<file path="src/rtl/posit_pkg.sv">
`default_nettype none
// ============================================================================
//  Module      : posit_pkg
//  Description : Shared widths, requester ids and payload types for the posit
//                normalization path (add/mul mantissa -> normalizer -> encode).
//  Contents    : POSIT_N / POSIT_W / POSIT_CW widths, req_id_t with REQ_ADD and
//                REQ_MUL, the S1 payload struct, the all-run count code.
//  Revision    : 1.0 - initial release
// ============================================================================
package posit_pkg;

    localparam int POSIT_N  = 16;
    localparam int POSIT_W  = POSIT_N + 1;          // datapath width
    localparam int POSIT_CW = $clog2(POSIT_N) + 1;  // shift-count width

    typedef logic [0:0] req_id_t;

    localparam req_id_t REQ_ADD = 1'b0;
    localparam req_id_t REQ_MUL = 1'b1;

    // Count code reported when every datapath bit equals the skip polarity.
    localparam logic [POSIT_CW-1:0] POSIT_CNT_ALL = '1;

    typedef struct packed {
        logic [POSIT_W-1:0] data;
        logic               ozb;
        req_id_t            tag;
    } s1_payload_t;

endpackage : posit_pkg
`default_nettype wire

</file>
<file path="src/rtl/normalizer_16.sv">
`default_nettype none
// ============================================================================
//  Module      : normalizer_16
//  Description : Combinational leading-run normalizer. Counts how many leading
//                bits of the 17-bit operand equal the skip polarity and shifts
//                them out (zero fill).
//  Ports       : i_in    [16:0] operand
//                i_ozb          run polarity to skip
//                o_r     [16:0] operand shifted left by the run length
//                o_count [4:0]  run length 0..16, or 31 when all bits match
//  Revision    : 1.0 - initial release
// ============================================================================
module normalizer_16
    import posit_pkg::*;
(
    input  logic [POSIT_W-1:0]  i_in,
    input  logic                i_ozb,
    output logic [POSIT_W-1:0]  o_r,
    output logic [POSIT_CW-1:0] o_count
);

    logic [POSIT_CW-1:0] w_run;
    logic                w_stop;

    // Walk from the MSB; the first bit that differs from ozb terminates the run.
    always_comb begin
        w_run  = '0;
        w_stop = 1'b0;
        for (int i = POSIT_W - 1; i >= 0; i--) begin
            if (!w_stop) begin
                if (i_in[i] == i_ozb) begin
                    w_run = w_run + POSIT_CW'(1);
                end else begin
                    w_stop = 1'b1;
                end
            end
        end
    end

    // An operand that is entirely ozb never terminates: report the saturated
    // code and keep the remainder left after a full N-bit shift.
    always_comb begin
        if (!w_stop) begin
            o_count = POSIT_CNT_ALL;
            o_r     = i_in << POSIT_N;
        end else begin
            o_count = w_run;
            o_r     = i_in << w_run;
        end
    end

endmodule : normalizer_16
`default_nettype wire

</file>
<file path="src/rtl/posit_norm_arbiter.sv">
`default_nettype none
// ============================================================================
//  Module      : posit_norm_arbiter
//  Description : Round-robin sharing of one normalizer_16 between the posit
//                adder (requester 0) and multiplier (requester 1). Two-stage
//                valid/ready pipeline: S1 holds the granted operand, S2 is the
//                output register. The requester id travels as the tag.
//  Ports       : clk, rst_n              clock, async active-low reset
//                i_flush                 synchronous pipeline clear
//                i_reqK_valid/in/ozb     requester K operand, K = 0,1
//                o_reqK_ready            requester K operand accepted
//                o_valid, i_ready        output handshake
//                o_r, o_count, o_tag     normalized value, shift count, id
//  Revision    : 1.0 - initial release
// ============================================================================
module posit_norm_arbiter
    import posit_pkg::*;
#(
    parameter int N    = 16,
    parameter int TAGW = 1
) (
    input  logic                 clk,
    input  logic                 rst_n,
    input  logic                 i_flush,
    input  logic                 i_req0_valid,
    input  logic [N:0]           i_req0_in,
    input  logic                 i_req0_ozb,
    output logic                 o_req0_ready,
    input  logic                 i_req1_valid,
    input  logic [N:0]           i_req1_in,
    input  logic                 i_req1_ozb,
    output logic                 o_req1_ready,
    output logic                 o_valid,
    input  logic                 i_ready,
    output logic [N:0]           o_r,
    output logic [$clog2(N):0]   o_count,
    output logic [TAGW-1:0]      o_tag
);

    // ------------------------------------------------------------------------
    // State
    // ------------------------------------------------------------------------
    req_id_t             rr_last_q,  rr_last_d;
    logic                s1_valid_q, s1_valid_d;
    s1_payload_t         s1_q,       s1_d;
    logic                o_valid_q,  o_valid_d;
    logic [POSIT_W-1:0]  o_r_q,      o_r_d;
    logic [POSIT_CW-1:0] o_count_q,  o_count_d;
    req_id_t             o_tag_q,    o_tag_d;

    // ------------------------------------------------------------------------
    // Pipeline advance
    // ------------------------------------------------------------------------
    logic w_adv2;
    logic w_adv1;

    assign w_adv2 = !o_valid_q || i_ready;
    assign w_adv1 = !s1_valid_q || w_adv2;

    // ------------------------------------------------------------------------
    // Arbiter: a lone requester wins; a tie goes to the one not served last.
    // ------------------------------------------------------------------------
    logic    w_grant_vld;
    req_id_t w_grant_id;
    logic    w_ready0;
    logic    w_ready1;
    logic    w_acc0;
    logic    w_acc1;
    logic    w_acc;

    always_comb begin
        w_grant_vld = i_req0_valid || i_req1_valid;
        w_grant_id  = REQ_ADD;
        if (i_req0_valid && i_req1_valid) begin
            w_grant_id = ~rr_last_q;
        end else if (i_req1_valid) begin
            w_grant_id = REQ_MUL;
        end
    end

    // A ready is only raised towards a valid requester, so every asserted
    // ready is an accept; the visible grant never leaves an unserved request.
    assign w_ready0 = w_grant_vld && (w_grant_id == REQ_ADD) && w_adv1 && !i_flush;
    assign w_ready1 = w_grant_vld && (w_grant_id == REQ_MUL) && w_adv1 && !i_flush;

    assign w_acc0 = i_req0_valid && w_ready0;
    assign w_acc1 = i_req1_valid && w_ready1;
    assign w_acc  = w_acc0 || w_acc1;

    assign o_req0_ready = w_ready0;
    assign o_req1_ready = w_ready1;

    // ------------------------------------------------------------------------
    // Shared normalizer between S1 and S2
    // ------------------------------------------------------------------------
    logic [POSIT_W-1:0]  w_norm_r;
    logic [POSIT_CW-1:0] w_norm_count;

    normalizer_16 u_norm (
        .i_in    (s1_q.data),
        .i_ozb   (s1_q.ozb),
        .o_r     (w_norm_r),
        .o_count (w_norm_count)
    );

    // ------------------------------------------------------------------------
    // Next-state logic
    // ------------------------------------------------------------------------
    always_comb begin
        rr_last_d  = rr_last_q;
        s1_valid_d = s1_valid_q;
        s1_d       = s1_q;
        o_valid_d  = o_valid_q;
        o_r_d      = o_r_q;
        o_count_d  = o_count_q;
        o_tag_d    = o_tag_q;

        // Readies are already gated by flush, so no accept can coincide with it.
        if (w_acc0) begin
            rr_last_d = REQ_ADD;
        end else if (w_acc1) begin
            rr_last_d = REQ_MUL;
        end

        if (i_flush) begin
            s1_valid_d = 1'b0;
        end else if (w_adv1) begin
            s1_valid_d = w_acc;
            if (w_acc) begin
                s1_d.tag  = w_grant_id;
                s1_d.data = (w_grant_id == REQ_MUL) ? i_req1_in  : i_req0_in;
                s1_d.ozb  = (w_grant_id == REQ_MUL) ? i_req1_ozb : i_req0_ozb;
            end
        end

        // S2 drains and refills in the same cycle, giving one result per clock.
        if (i_flush) begin
            o_valid_d = 1'b0;
        end else if (w_adv2) begin
            o_valid_d = s1_valid_q;
            if (s1_valid_q) begin
                o_r_d     = w_norm_r;
                o_count_d = w_norm_count;
                o_tag_d   = s1_q.tag;
            end
        end
    end

    // ------------------------------------------------------------------------
    // Registers
    // ------------------------------------------------------------------------
    always_ff @(posedge clk or negedge rst_n) begin
        if (!rst_n) begin
            rr_last_q  <= REQ_MUL;  // requester 0 wins the first tie
            s1_valid_q <= 1'b0;
            s1_q       <= '0;
            o_valid_q  <= 1'b0;
            o_r_q      <= '0;
            o_count_q  <= '0;
            o_tag_q    <= REQ_ADD;
        end else begin
            rr_last_q  <= rr_last_d;
            s1_valid_q <= s1_valid_d;
            s1_q       <= s1_d;
            o_valid_q  <= o_valid_d;
            o_r_q      <= o_r_d;
            o_count_q  <= o_count_d;
            o_tag_q    <= o_tag_d;
        end
    end

    assign o_valid = o_valid_q;
    assign o_r     = o_r_q;
    assign o_count = o_count_q;
    assign o_tag   = TAGW'(o_tag_q);

endmodule : posit_norm_arbiter
`default_nettype wire

</file>
<file path="config.mk">
export PLATFORM = asap7
export DESIGN_NAME = posit_norm_arbiter
export DESIGN_NICKNAME = d
export VERILOG_FILES = /design/src/rtl/posit_pkg.sv /design/src/rtl/normalizer_16.sv /design/src/rtl/posit_norm_arbiter.sv
export SDC_FILE = /design/constraint.sdc
export NUM_CORES = 1
export LEC_CHECK = 0
export BUFFER_PORTS_ARGS = -buffer_cell BUFx2_ASAP7_75t_R
export CAP_MARGIN = 20
export CORE_AREA = 1 1 11.2 11.4
export CORNER = BC
export CTS_CLUSTER_DIAMETER = 15
export DETAILED_ROUTE_END_ITERATION = 7
export DIE_AREA = 0 0 12.2 12.4
export PLACE_DENSITY = 0.78
export SYNTH_ARGS = -nofsm -noshare
export SYNTH_HDL_FRONTEND = slang
export SYNTH_HIERARCHICAL = 1
export SYNTH_MINIMUM_KEEP_SIZE = 0
export SYNTH_SLANG_ARGS = --single-unit
</file>
<file path="constraint.sdc">
# times in ps, capacitances in fF
create_clock -name clk -period 410 [get_ports clk]
set_input_delay 41 -clock clk [delete_from_list [all_inputs] [get_ports clk]]
set_output_delay 41 -clock clk [all_outputs]
set_load 0.5 [all_outputs]
</file>
==> results.sh, run 1 <==
export IMPL_ys_ff_latch=45
export IMPL_cts_setup_buffers=0
export IMPL_routed_via_density=6.87
export IMPL_reg2reg_depth=11
export IMPL_place_gp_congestion=0.592
export IMPL_grt_busiest_layer="M2"
export IMPL_dp_hpwl_microns=802
export IMPL_max_freq_mhz=2480
export IMPL_dieArea_sq_um=151
export IMPL_ctsHoldBuffers=0
export IMPL_grt_total_usage_pct=8.45
export IMPL_multi_input_area_sq_um=31.9
export IMPL_period_share_pct=98.4
export IMPL_leakage_nw=30.1
export IMPL_min_path_cells=2
export IMPL_cts_root_buf="BUFx2"
export IMPL_clock_latency_ps=43
export IMPL_clk_pin_slew_ps=33
export IMPL_ios=68
export IMPL_min_from="i_flush"
export IMPL_grt_start_max_net_pins=47
export IMPL_hold_class="primary input to flip-flop"
export IMPL_synth_cells=426
export IMPL_synthFlopType="DFFASRHQNx1"
export IMPL_dr_first_iter_drc_count=70
export IMPL_rows=38
export IMPL_finalSetupTns_ps=0
export IMPL_synth_area_sq_um=55.2
export IMPL_use_m3_pct=17.7
export IMPL_finalSetupViolations=0
export IMPL_worst_slew_pin_slew_ps=165
export IMPL_first_global_vias=3861
export IMPL_reg2reg_slack_ps=7
export IMPL_yosysUniqueCellTypes=44
export IMPL_htree_levels=2
export IMPL_instances_no_fill=593
export IMPL_dr_pass1_iters=4
export IMPL_port_buffer_count=67
export IMPL_yosys_warnings=33
export IMPL_die_w_microns=12.2
export IMPL_status="completed"
export IMPL_critPathKind="flip-flop to flip-flop"
export IMPL_max_cap_viol_count=0
export IMPL_worstReg2RegStart="s1_q[1]"
export IMPL_p_per_area_nw_per_um2=14200
export IMPL_whs_ps=7.73
export IMPL_skew_ps=5.81
export IMPL_drc=0
export IMPL_grtUsagem4_pct=3.00
export IMPL_area_growth_pct=12.6
export IMPL_grt_pass1_wl_mm=1.72
export IMPL_final_util_pct=59.6
export IMPL_drive_above_1_share_pct=32.9
export IMPL_cts_tree="built"
export IMPL_cts_made_buffers=5
export IMPL_yosysSeqAreaShare_pct=30.9
export IMPL_routed_wl_mm=1.01
export IMPL_vias=4072
export IMPL_reg2reg_to="o_r[16]"
export IMPL_wl_per_cell_microns=1.69
export IMPL_grt_overflow=0
export IMPL_total_power_mw=0.880
export IMPL_worst_setup_path_end_kind="flip-flop"
export IMPL_core_area_sq_um=104
export IMPL_cp_data_arrival_time_ps=431
export IMPL_clock_path_buffers=2
export IMPL_min_to="o_valid"
export IMPL_num_fill_cells=585
export IMPL_slew_viol_final=0
export IMPL_die_h_microns=12.4
export IMPL_hold_viol=0
export IMPL_crit_required_ps=438
export IMPL_synth_avg_cell_area_sq_um=0.130
export IMPL_path_max_fanout=23
export IMPL_critPathLaunchType="flip-flop"
export IMPL_finalCriticalPeriod_ps=403
export IMPL_ir_drop_mv=5.14
export IMPL_seqCellArea_sq_um=17.1
export IMPL_async_reset_ff_share_pct=100
export IMPL_initial_core_util_pct=53.0
export IMPL_cts_sinks=45
export IMPL_rsz0062_at_grt="false"
export IMPL_cts_repair_resized=0
export IMPL_grt_use_m2_pct=19.1
export IMPL_nets=558
export IMPL_slew_headroom_pct=48.4
export IMPL_drtAntennaViolNets=0
export IMPL_dp_cells=585
export IMPL_antennaDiodeCount=0
-- power breakdown --
part	switching (mW)	internal (mW)
logic	0.255	0.267
registers	0.0368	0.213
clock network	0.0535	0.0550
total	0.345	0.535
-- worst max path at each step --
| stage | endpoint | cells after the start | from |
|---|---|---|---|
| global placement | o_r[16] | 11 | s1_q[1] |
| CTS | o_r[16] | 11 | s1_q[1] |
| global route | o_r[13] | 11 | s1_q[1] |
| detailed placement | o_r[16] | 11 | s1_q[1] |
| floorplan | o_r[16] | 12 | s1_q[15] |
| finish | o_r[16] | 11 | s1_q[1] |
-- stage by stage --
| stage | area [sq um] | setup WS, ps |
|---|---|---|
| after floorplan | 57.1 | 80.2 |
| after global placement | 61.2 | 27.9 |
| after detailed placement | 61.2 | 20.9 |
| after CTS | 62.1 | 16.1 |
| after global routing | 62.1 | 0.278 |
| final | 62.1 | 6.62 |
-- cell type report --
| cell class | instances | area share [%] |
|---|---|---|
| multi-input combinational | 287 | 51.3 |
| sequential | 45 | 27.5 |
| timing repair buffer | 73 | 8.71 |
| inverter | 59 | 4.23 |
| tap | 76 | 3.57 |
| tie | 45 | 3.17 |
| clock buffer | 8 | 1.53 |
-- layout by cell type (no fill, tap or decap), types with 8 or more instances in the layout --
cell type / instances
OA211x2: 15
NOR2x1: 32
INVx1: 57
BUFx2: 72
AO21x1: 43
OA21x2: 15
DFFASRHQNx1: 45
TIEHIx1: 45
AND3x1: 9
AND4x1: 8
AND2x2: 24
AOI22x1: 22
AO21x2: 11
AO22x1: 9
NAND2x1: 19
OAI22x1: 20
-- metal layers --
layer	wire length [microns]	share of wire (%)	vias to the layer above
M1	-	-	1638
M4	91	9.1	22
M2	386	38	2206
M6	0	0	0
M5	18	1.8	0
M7	0	0	-
M3	509	51	206
-- worst max-delay path, cell delays in order (launching register included) --
cell         delay, ps
DFFASRHQNx1         50
INVx1               29
OR5x1               43
OR2x2               28
AO21x2              32
OA21x2              19
AO221x2             46
NAND2x2             51
AO211x2             37
OA221x2             16
AO221x2             15
AO21x2              15
-- state kept, by name, summed over array words and instances (netlist names) --
signal      count
o_count         5
o_r            17
o_tag           1
o_valid         1
rr_last_q       1
s1_q           19
s1_valid_q      1
-- cell families after synthesis --
kind of cell / share of synthesized area, %
and+or+nand+nor: 20.2
xor gates and xnor gates: 0.291
AOI/OAI and AO/OA: 37.3
DFF: 30.9
other: 0.0793
buffers and inverters: 11.2
-- synthesized netlist by cell type (all sizes together) (2+ instances only) --
library cell | count | area, sq um
AOI221 | 2 | 0.408
AND2 | 24 | 2.10
NAND2 | 24 | 2.39
AND5 | 2 | 0.233
AO21 | 54 | 4.88
AO32 | 5 | 0.583
OAI21 | 5 | 0.583
BUF | 34 | 3.57
OAI22 | 20 | 2.92
INV | 59 | 2.62
AO22 | 10 | 1.33
AOI22 | 22 | 3.21
AO31 | 2 | 0.467
AOI21 | 5 | 0.583
OR4 | 5 | 0.510
DFFASRHQN | 45 | 17.1
AND4 | 9 | 0.933
AO221 | 4 | 0.612
AND3 | 9 | 0.787
AOI211 | 6 | 1.05
NOR2 | 33 | 2.95
AO211 | 2 | 0.467
OR2 | 6 | 0.525
OA21 | 15 | 1.53
OR3 | 3 | 0.262
OA211 | 15 | 1.75
Note: power is estimated with default switching activity, not from simulation.
==> inputs of run 2 (changes only) <==
Settings changed: CORE_AREA 1 1 11.2 11.4 to 1 1 11 11.2, DIE_AREA 0 0 12.2 12.4 to 0 0 12 12.2, PLACE_DENSITY 0.78 to 0.79, SYNTH_HIERARCHICAL 1 to default, SYNTH_MINIMUM_KEEP_SIZE 0 to default.
==> run 2 against run 1 <==
Cell count fell by 3.4%. Critical path depth fell by 1. Setup slack improved by 9.3 ps. Clock skew fell by 2.0 ps. Synthesized cell count fell by 3.8%. First-iteration DRC count fell by 4.3%. Utilization rose by 1.3 points. Final area fell by 2.6%. Routed wire length rose by 7.1%. Critical endpoint is now o_r[13]. Largest cell class unchanged.
==> results.sh, run 2 <==
export IMPL_crit_slowest_cell="DFFASRHQNx1"
export IMPL_yosys_warnings=1
export IMPL_synthFlopType="DFFASRHQNx1"
export IMPL_drtAntennaViolNets=0
export IMPL_die_w_microns=12
export IMPL_dieArea_sq_um=146
export IMPL_cts_setup_buffers=0
export IMPL_worstReg2RegStart="s1_q[1]"
export IMPL_synth_cells=410
export IMPL_core_area_sq_um=99.3
export IMPL_first_global_vias=3867
export IMPL_finalCriticalPeriod_ps=394
export IMPL_synth_avg_cell_area_sq_um=0.131
export IMPL_final_area_sq_um=60.5
export IMPL_finalSetupViolations=0
export IMPL_place_area_sq_um=59.8
export IMPL_setup_ws_ps=15.9
export IMPL_area_growth_pct=12.7
export IMPL_leakage_nw=29.2
export IMPL_crit_required_ps=449
export IMPL_hold_viol=0
export IMPL_status="completed"
export IMPL_cts_root_buf="BUFx2"
export IMPL_port_buffer_count=67
export IMPL_dp_cells=565
export IMPL_slew_headroom_pct=53.7
export IMPL_ir_drop_mv=4.53
export IMPL_dp_hpwl_microns=855
export IMPL_dr_first_iter_drc_count=67
export IMPL_largest_reg_flops=19
export IMPL_reg2reg_depth=10
export IMPL_top_register="s1_q"
export IMPL_cts_made_buffers=5
export IMPL_wl_per_cell_microns=1.88
export IMPL_synth_area_sq_um=53.7
export IMPL_dr_wl_m4_microns=103
export IMPL_htree_levels=2
export IMPL_whs_ps=3.26
export IMPL_slew_viol_final=0
export IMPL_dr_wl_m3_microns=572
export IMPL_dr_pass1_iters=4
export IMPL_dp_slack_ps=25.3
export IMPL_path_delay_family="simple AND/OR/NAND/NOR gates"
export IMPL_max_freq_mhz=2540
export IMPL_die_h_microns=12.2
export IMPL_min_from="i_flush"
export IMPL_min_to="o_valid"
export IMPL_cts_repair_resized=0
export IMPL_vias=4090
export IMPL_synth_area_leaders="DFFASRHQNx1 32%, AO21x1 9.6%, AND2x2 4.7%, AOI211x1 4.6%, AOI21x1 4.3%"
export IMPL_skew_ps=3.80
export IMPL_routed_wl_mm=1.08
export IMPL_clock_path_buffers=2
export IMPL_cts_sinks=45
export IMPL_cp_data_arrival_time_ps=433
export IMPL_slowest_delay_ps=69
export IMPL_ys_top_cells_by_count="59 x AO21x1, 45 x DFFASRHQNx1, 38 x INVx1, 29 x AND2x2, 27 x BUFx2"
export IMPL_grt_start_max_net_pins=46
export IMPL_path_max_fanout=28
export IMPL_drive_above_1_share_pct=31.5
export IMPL_cp_cell_sequence="BUFx3 > NAND3x1 > AO22x2 > OR5x1 > OR2x6 > NAND3x2 > AOI211x1 > OR4x1 > OA21x2 > AO32x1"
export IMPL_synth_area_leader_cell="DFFASRHQNx1"
export IMPL_nets=540
export IMPL_ctsHoldBuffers=0
export IMPL_cts_tree="built"
export IMPL_grt_total_usage_pct=8.97
export IMPL_max_cap_viol_count=0
export IMPL_final_common_cell="BUFx2"
export IMPL_ys_ff_latch=45
export IMPL_period_share_pct=96.1
export IMPL_final_util_pct=61.0
export IMPL_worst_slew_pin_slew_ps=148
export IMPL_reg2reg_slack_ps=16
export IMPL_reg2reg_to="o_r[13]"
export IMPL_rsz0062_at_grt="false"
export IMPL_async_reset_ff_share_pct=100
export IMPL_finalSetupTns_ps=0
export IMPL_total_power_mw=0.970
export IMPL_wl_m2_microns=368
export IMPL_yosysUniqueCellTypes=40
export IMPL_place_gp_congestion=0.637
export IMPL_final_cell_mix="72 x BUFx2, 59 x AO21x1, 45 x DFFASRHQNx1, 45 x TIEHIx1, 38 x INVx1"
export IMPL_hold_class="primary input to flip-flop"
export IMPL_initial_core_util_pct=54.1
export IMPL_clock_latency_ps=42
export IMPL_yosysSeqAreaShare_pct=31.8
export IMPL_synth_most_common_cell="AO21x1"
export IMPL_routed_via_density=7.14
export IMPL_p_per_area_nw_per_um2=16000
export IMPL_grt_pass1_wl_mm=1.77
export IMPL_instances_no_fill=573
export IMPL_grt_overflow=0
export IMPL_synth_top_area_share_pct=31.8
export IMPL_critPathLaunchType="flip-flop"
export IMPL_worst_path_buf_inv=1
export IMPL_worst_setup_path_end_kind="flip-flop"
export IMPL_ios=68
export IMPL_rows=37
export IMPL_antennaDiodeCount=0
export IMPL_critPathKind="flip-flop to flip-flop"
export IMPL_clk_pin_slew_ps=30
export IMPL_drc=0
export IMPL_min_path_cells=2
run 2: cells by family (layout without fill, tap and decap cells):
family	after synthesis	count (layout)	synth area share, %
AOI/OAI and AO/OA	154	154	33.9
and+or+nand+nor	127	127	22.7
DFF	45	45	31.8
xor gates and xnor gates	4	4	1.19
other	1	45	0.0814
buffers and inverters	79	124	10.3
run 2: where the power goes:
group	leakage, nW	internal (mW)	switching (mW)	total [mW]
Combinational	23.5	0.279	0.312	0.591
Clock	0.544	0.0360	0.0553	0.0913
Sequential	5.17	0.231	0.0565	0.288
run 2: layer usage:
layer / vias up / track usage [%] / share of wire (%)
M7: - / 0 / 0
M6: 0 / 0 / 0
M5: 0 / 2.19 / 3.0
M4: 41 / 2.65 / 9.6
M3: 277 / 19.7 / 53
M2: 2194 / 19.0 / 34
M1: 1578 / - / -
run 2: final cells by class:
class,count,area (sq um)
fill,562,38.7
multi-input combinational,285,31.1
sequential,45,17.1
timing repair buffer,78,5.85
tap,74,2.16
tie,45,1.97
inverter,38,1.66
clock buffer,6,0.598
clock inverter,2,0.146
run 2: worst max-delay path by stage:
stage | from | slack, ps | cells past startpoint | to
after global routing | s1_q[1] | 5 | 10 | o_r[13]
after CTS | s1_q[1] | 20 | 10 | o_r[13]
after detailed placement | s1_q[1] | 25 | 10 | o_r[13]
after floorplan | s1_q[16] | 95 | 13 | o_r[15]
final | s1_q[1] | 16 | 10 | o_r[13]
after global placement | s1_q[1] | 33 | 10 | o_r[13]
==> inputs of run 3 (changes only) <==
Settings changed: ABC_AREA from default to 1, CORE_AREA 1 1 11 11.2 to 1 1 11.4 11.6, DIE_AREA 0 0 12 12.2 to 0 0 12.4 12.6, PLACE_DENSITY 0.79 to 0.78.
==> run 3 against run 2 <==
Routed wire length is 8.3% higher. Combinational power rose by 37%. Utilization is 0.62 points higher. Sequential share of layout area down 2.2 points. Largest power group unchanged. Critical path type unchanged. Fmax increased by 7.2%.
==> results.sh, run 3 <==
export IMPL_dp_slack_ps=51.8
export IMPL_total_power_mw=1.16
export IMPL_synth_area_sq_um=57.7
export IMPL_ios=68
export IMPL_yosys_warnings=1
export IMPL_rsz0062_at_grt="false"
export IMPL_synth_area_leaders="DFFASRHQNx1 30%, OAI21x1 10%, AOI21x1 8.1%, AO21x1 6.2%, INVx1 4.8%"
export IMPL_nets=592
export IMPL_skew_ps=5.38
export IMPL_yosysUniqueCellTypes=36
export IMPL_ctsHoldBuffers=0
export IMPL_cts_setup_buffers=0
export IMPL_final_cell_mix="73 x BUFx2, 63 x INVx1, 50 x OAI21x1, 45 x DFFASRHQNx1, 45 x TIEHIx1"
export IMPL_grt_overflow=0
export IMPL_grtUsagem4_pct=2.85
export IMPL_first_global_vias=3877
export IMPL_largest_reg_flops=19
export IMPL_dr_pass1_iters=4
export IMPL_cp_cell_sequence="BUFx6f > OR3x1 > NAND2x2 > INVx2 > NOR3x2 > NAND3x2 > NOR2x2 > INVx1 > AO21x1 > BUFx3 > AOI21x1 > OAI21x1 > NAND2x1 > NOR2x1 > OAI21x1"
export IMPL_cts_tree="built"
export IMPL_p_per_area_nw_per_um2=17700
export IMPL_ys_top_cells_by_count="63 x INVx1, 50 x OAI21x1, 45 x DFFASRHQNx1, 41 x AO21x1, 40 x AOI21x1"
export IMPL_die_w_microns=12.4
export IMPL_die_h_microns=12.6
export IMPL_reg2reg_depth=15
export IMPL_grt_pass1_wl_mm=1.91
export IMPL_cts_repair_resized=0
export IMPL_dieArea_sq_um=156
export IMPL_critPathLaunchType="flip-flop"
export IMPL_initial_core_util_pct=54.3
export IMPL_cts_sinks=45
export IMPL_clock_latency_ps=44
export IMPL_cts_made_buffers=5
export IMPL_cts_root_buf="BUFx2"
export IMPL_period_share_pct=89.7
export IMPL_vias=4280
export IMPL_synth_top_area_share_pct=29.5
export IMPL_yosysSeqAreaShare_pct=29.5
export IMPL_grt_total_usage_pct=9.25
export IMPL_final_area_sq_um=65.5
export IMPL_grt_busiest_layer="M2"
export IMPL_critPathKind="flip-flop to flip-flop"
export IMPL_reg2reg_to="o_r[8]"
export IMPL_dp_hpwl_microns=943
export IMPL_hold_class="primary input to flip-flop"
export IMPL_min_from="i_flush"
export IMPL_drc=0
export IMPL_final_common_cell="BUFx2"
export IMPL_clock_path_buffers=2
export IMPL_port_buffer_count=67
export IMPL_synth_avg_cell_area_sq_um=0.130
export IMPL_path_delay_family="simple AND/OR/NAND/NOR gates"
export IMPL_rows=38
export IMPL_dr_first_iter_drc_count=106
export IMPL_hold_viol=0
export IMPL_htree_levels=2
export IMPL_min_to="o_valid"
export IMPL_whs_ps=12.8
export IMPL_max_freq_mhz=2720
export IMPL_antennaDiodeCount=0
export IMPL_finalCriticalPeriod_ps=368
export IMPL_area_growth_pct=13.5
export IMPL_synthFlopType="DFFASRHQNx1"
export IMPL_worst_setup_path_end_kind="flip-flop"
export IMPL_instances_no_fill=627
export IMPL_worstReg2RegStart="s1_q[1]"
export IMPL_worst_path_buf_inv=4
export IMPL_leakage_nw=33.6
export IMPL_grt_start_max_net_pins=46
export IMPL_routed_wl_mm=1.17
export IMPL_drtAntennaViolNets=0
export IMPL_wl_per_cell_microns=1.86
export IMPL_cpMostUsedCell="OAI21x1"
export IMPL_min_path_cells=3
export IMPL_final_util_pct=61.6
export IMPL_routed_via_density=6.83
export IMPL_slowest_delay_ps=47
export IMPL_finalSetupViolations=0
export IMPL_ys_ff_latch=45
export IMPL_ir_drop_mv=5.60
export IMPL_status="completed"
export IMPL_crit_slowest_cell="DFFASRHQNx1"
export IMPL_max_cap_viol_count=0
export IMPL_crit_required_ps=439
export IMPL_synth_most_common_cell="INVx1"
export IMPL_path_max_fanout=28
export IMPL_synth_cells=445
export IMPL_core_area_sq_um=106
export IMPL_top_register="s1_q"
export IMPL_place_gp_congestion=0.559
export IMPL_drive_above_1_share_pct=29.4
export IMPL_slew_viol_final=0
export IMPL_clk_pin_slew_ps=34
export IMPL_place_area_sq_um=64.9
export IMPL_reg2reg_slack_ps=42
export IMPL_cp_data_arrival_time_ps=396
export IMPL_slew_headroom_pct=51.1
export IMPL_setup_ws_ps=42.3
export IMPL_use_m3_pct=17.6
export IMPL_dp_cells=619
export IMPL_grt_use_m2_pct=22.9
export IMPL_async_reset_ff_share_pct=100
export IMPL_synth_area_leader_cell="DFFASRHQNx1"
export IMPL_worst_slew_pin_slew_ps=157
export IMPL_finalSetupTns_ps=0
run 3: cell types whose count changed after synthesis, moves of 9 or more:
cell | before | now
OAI21x1 | 9 | 50
INVx1 | 38 | 63
AND2x2 | 29 | 7
AOI21x1 | 20 | 40
AO21x1 | 59 | 41
BUFx2 | 27 | 11
AND4x1 | 15 | 0
AOI211x1 | 14 | 0
NAND3x1 | 3 | 16
NAND2x1 | 18 | 29
OR2x2 | 5 | 16
OA211x2 | 6 | 16
OR3x1 | 14 | 5
run 3: how the worst max path moves through the flow:
stage | from | endpoint | slack [ps] | depth (start not counted)
floorplan | s1_q[1] | o_r[13] | 90 | 16
global placement | s1_q[1] | o_r[9] | 57 | 15
detailed placement | s1_q[1] | o_r[9] | 52 | 15
CTS | s1_q[1] | o_r[9] | 46 | 15
global route | s1_q[1] | o_r[8] | 32 | 15
finish | s1_q[1] | o_r[8] | 42 | 15
run 3: kinds of logic after synthesis:
kind of cell / count (synthesis) / share of synthesized area (%)
AO/OA/AOI/OAI: 166 / 31.7
XOR/XNOR: 14 / 3.99
buffers and inverters: 90 / 10.1
flip-flops: 45 / 29.5
other: 1 / 0.0758
AND/OR/NAND/NOR: 129 / 24.6
run 3: metal layers:
metal	vias to the layer above	share of wire, %	wire (microns)
M1	1634	-	-
M2	2361	40	462
M3	249	48	559
M4	36	9.4	109
M5	0	2.8	33
M6	0	0	0
M7	-	0	0
run 3: final cells by class:
class | count | area (sq um)
clock inverters | 2 | 0.175
clock buffers | 6 | 0.437
repair buffers | 76 | 5.73
fillers | 600 | 40.9
tie cells | 45 | 1.97
well taps | 76 | 2.22
inverters | 68 | 3.11
flip-flops and latches | 45 | 17.1
multi-input cells | 309 | 34.8
run 3: worst register-to-register path, stage delays in order (launching register included):
cell,delay [ps]
DFFASRHQNx1,47
BUFx6f,27
OR3x1,36
NAND2x2,18
INVx2,12
NOR3x2,25
NAND3x2,20
NOR2x2,17
INVx1,8
AO21x1,37
BUFx3,38
AOI21x1,22
OAI21x1,10
NAND2x1,18
NOR2x1,11
OAI21x1,10
run 3: where the power goes:
group          leakage [nW]  switching, mW  internal [mW]
Combinational          28.1          0.496          0.312
Sequential             5.14         0.0451          0.226
Clock                 0.391         0.0580         0.0234
Total                  33.6          0.599          0.561
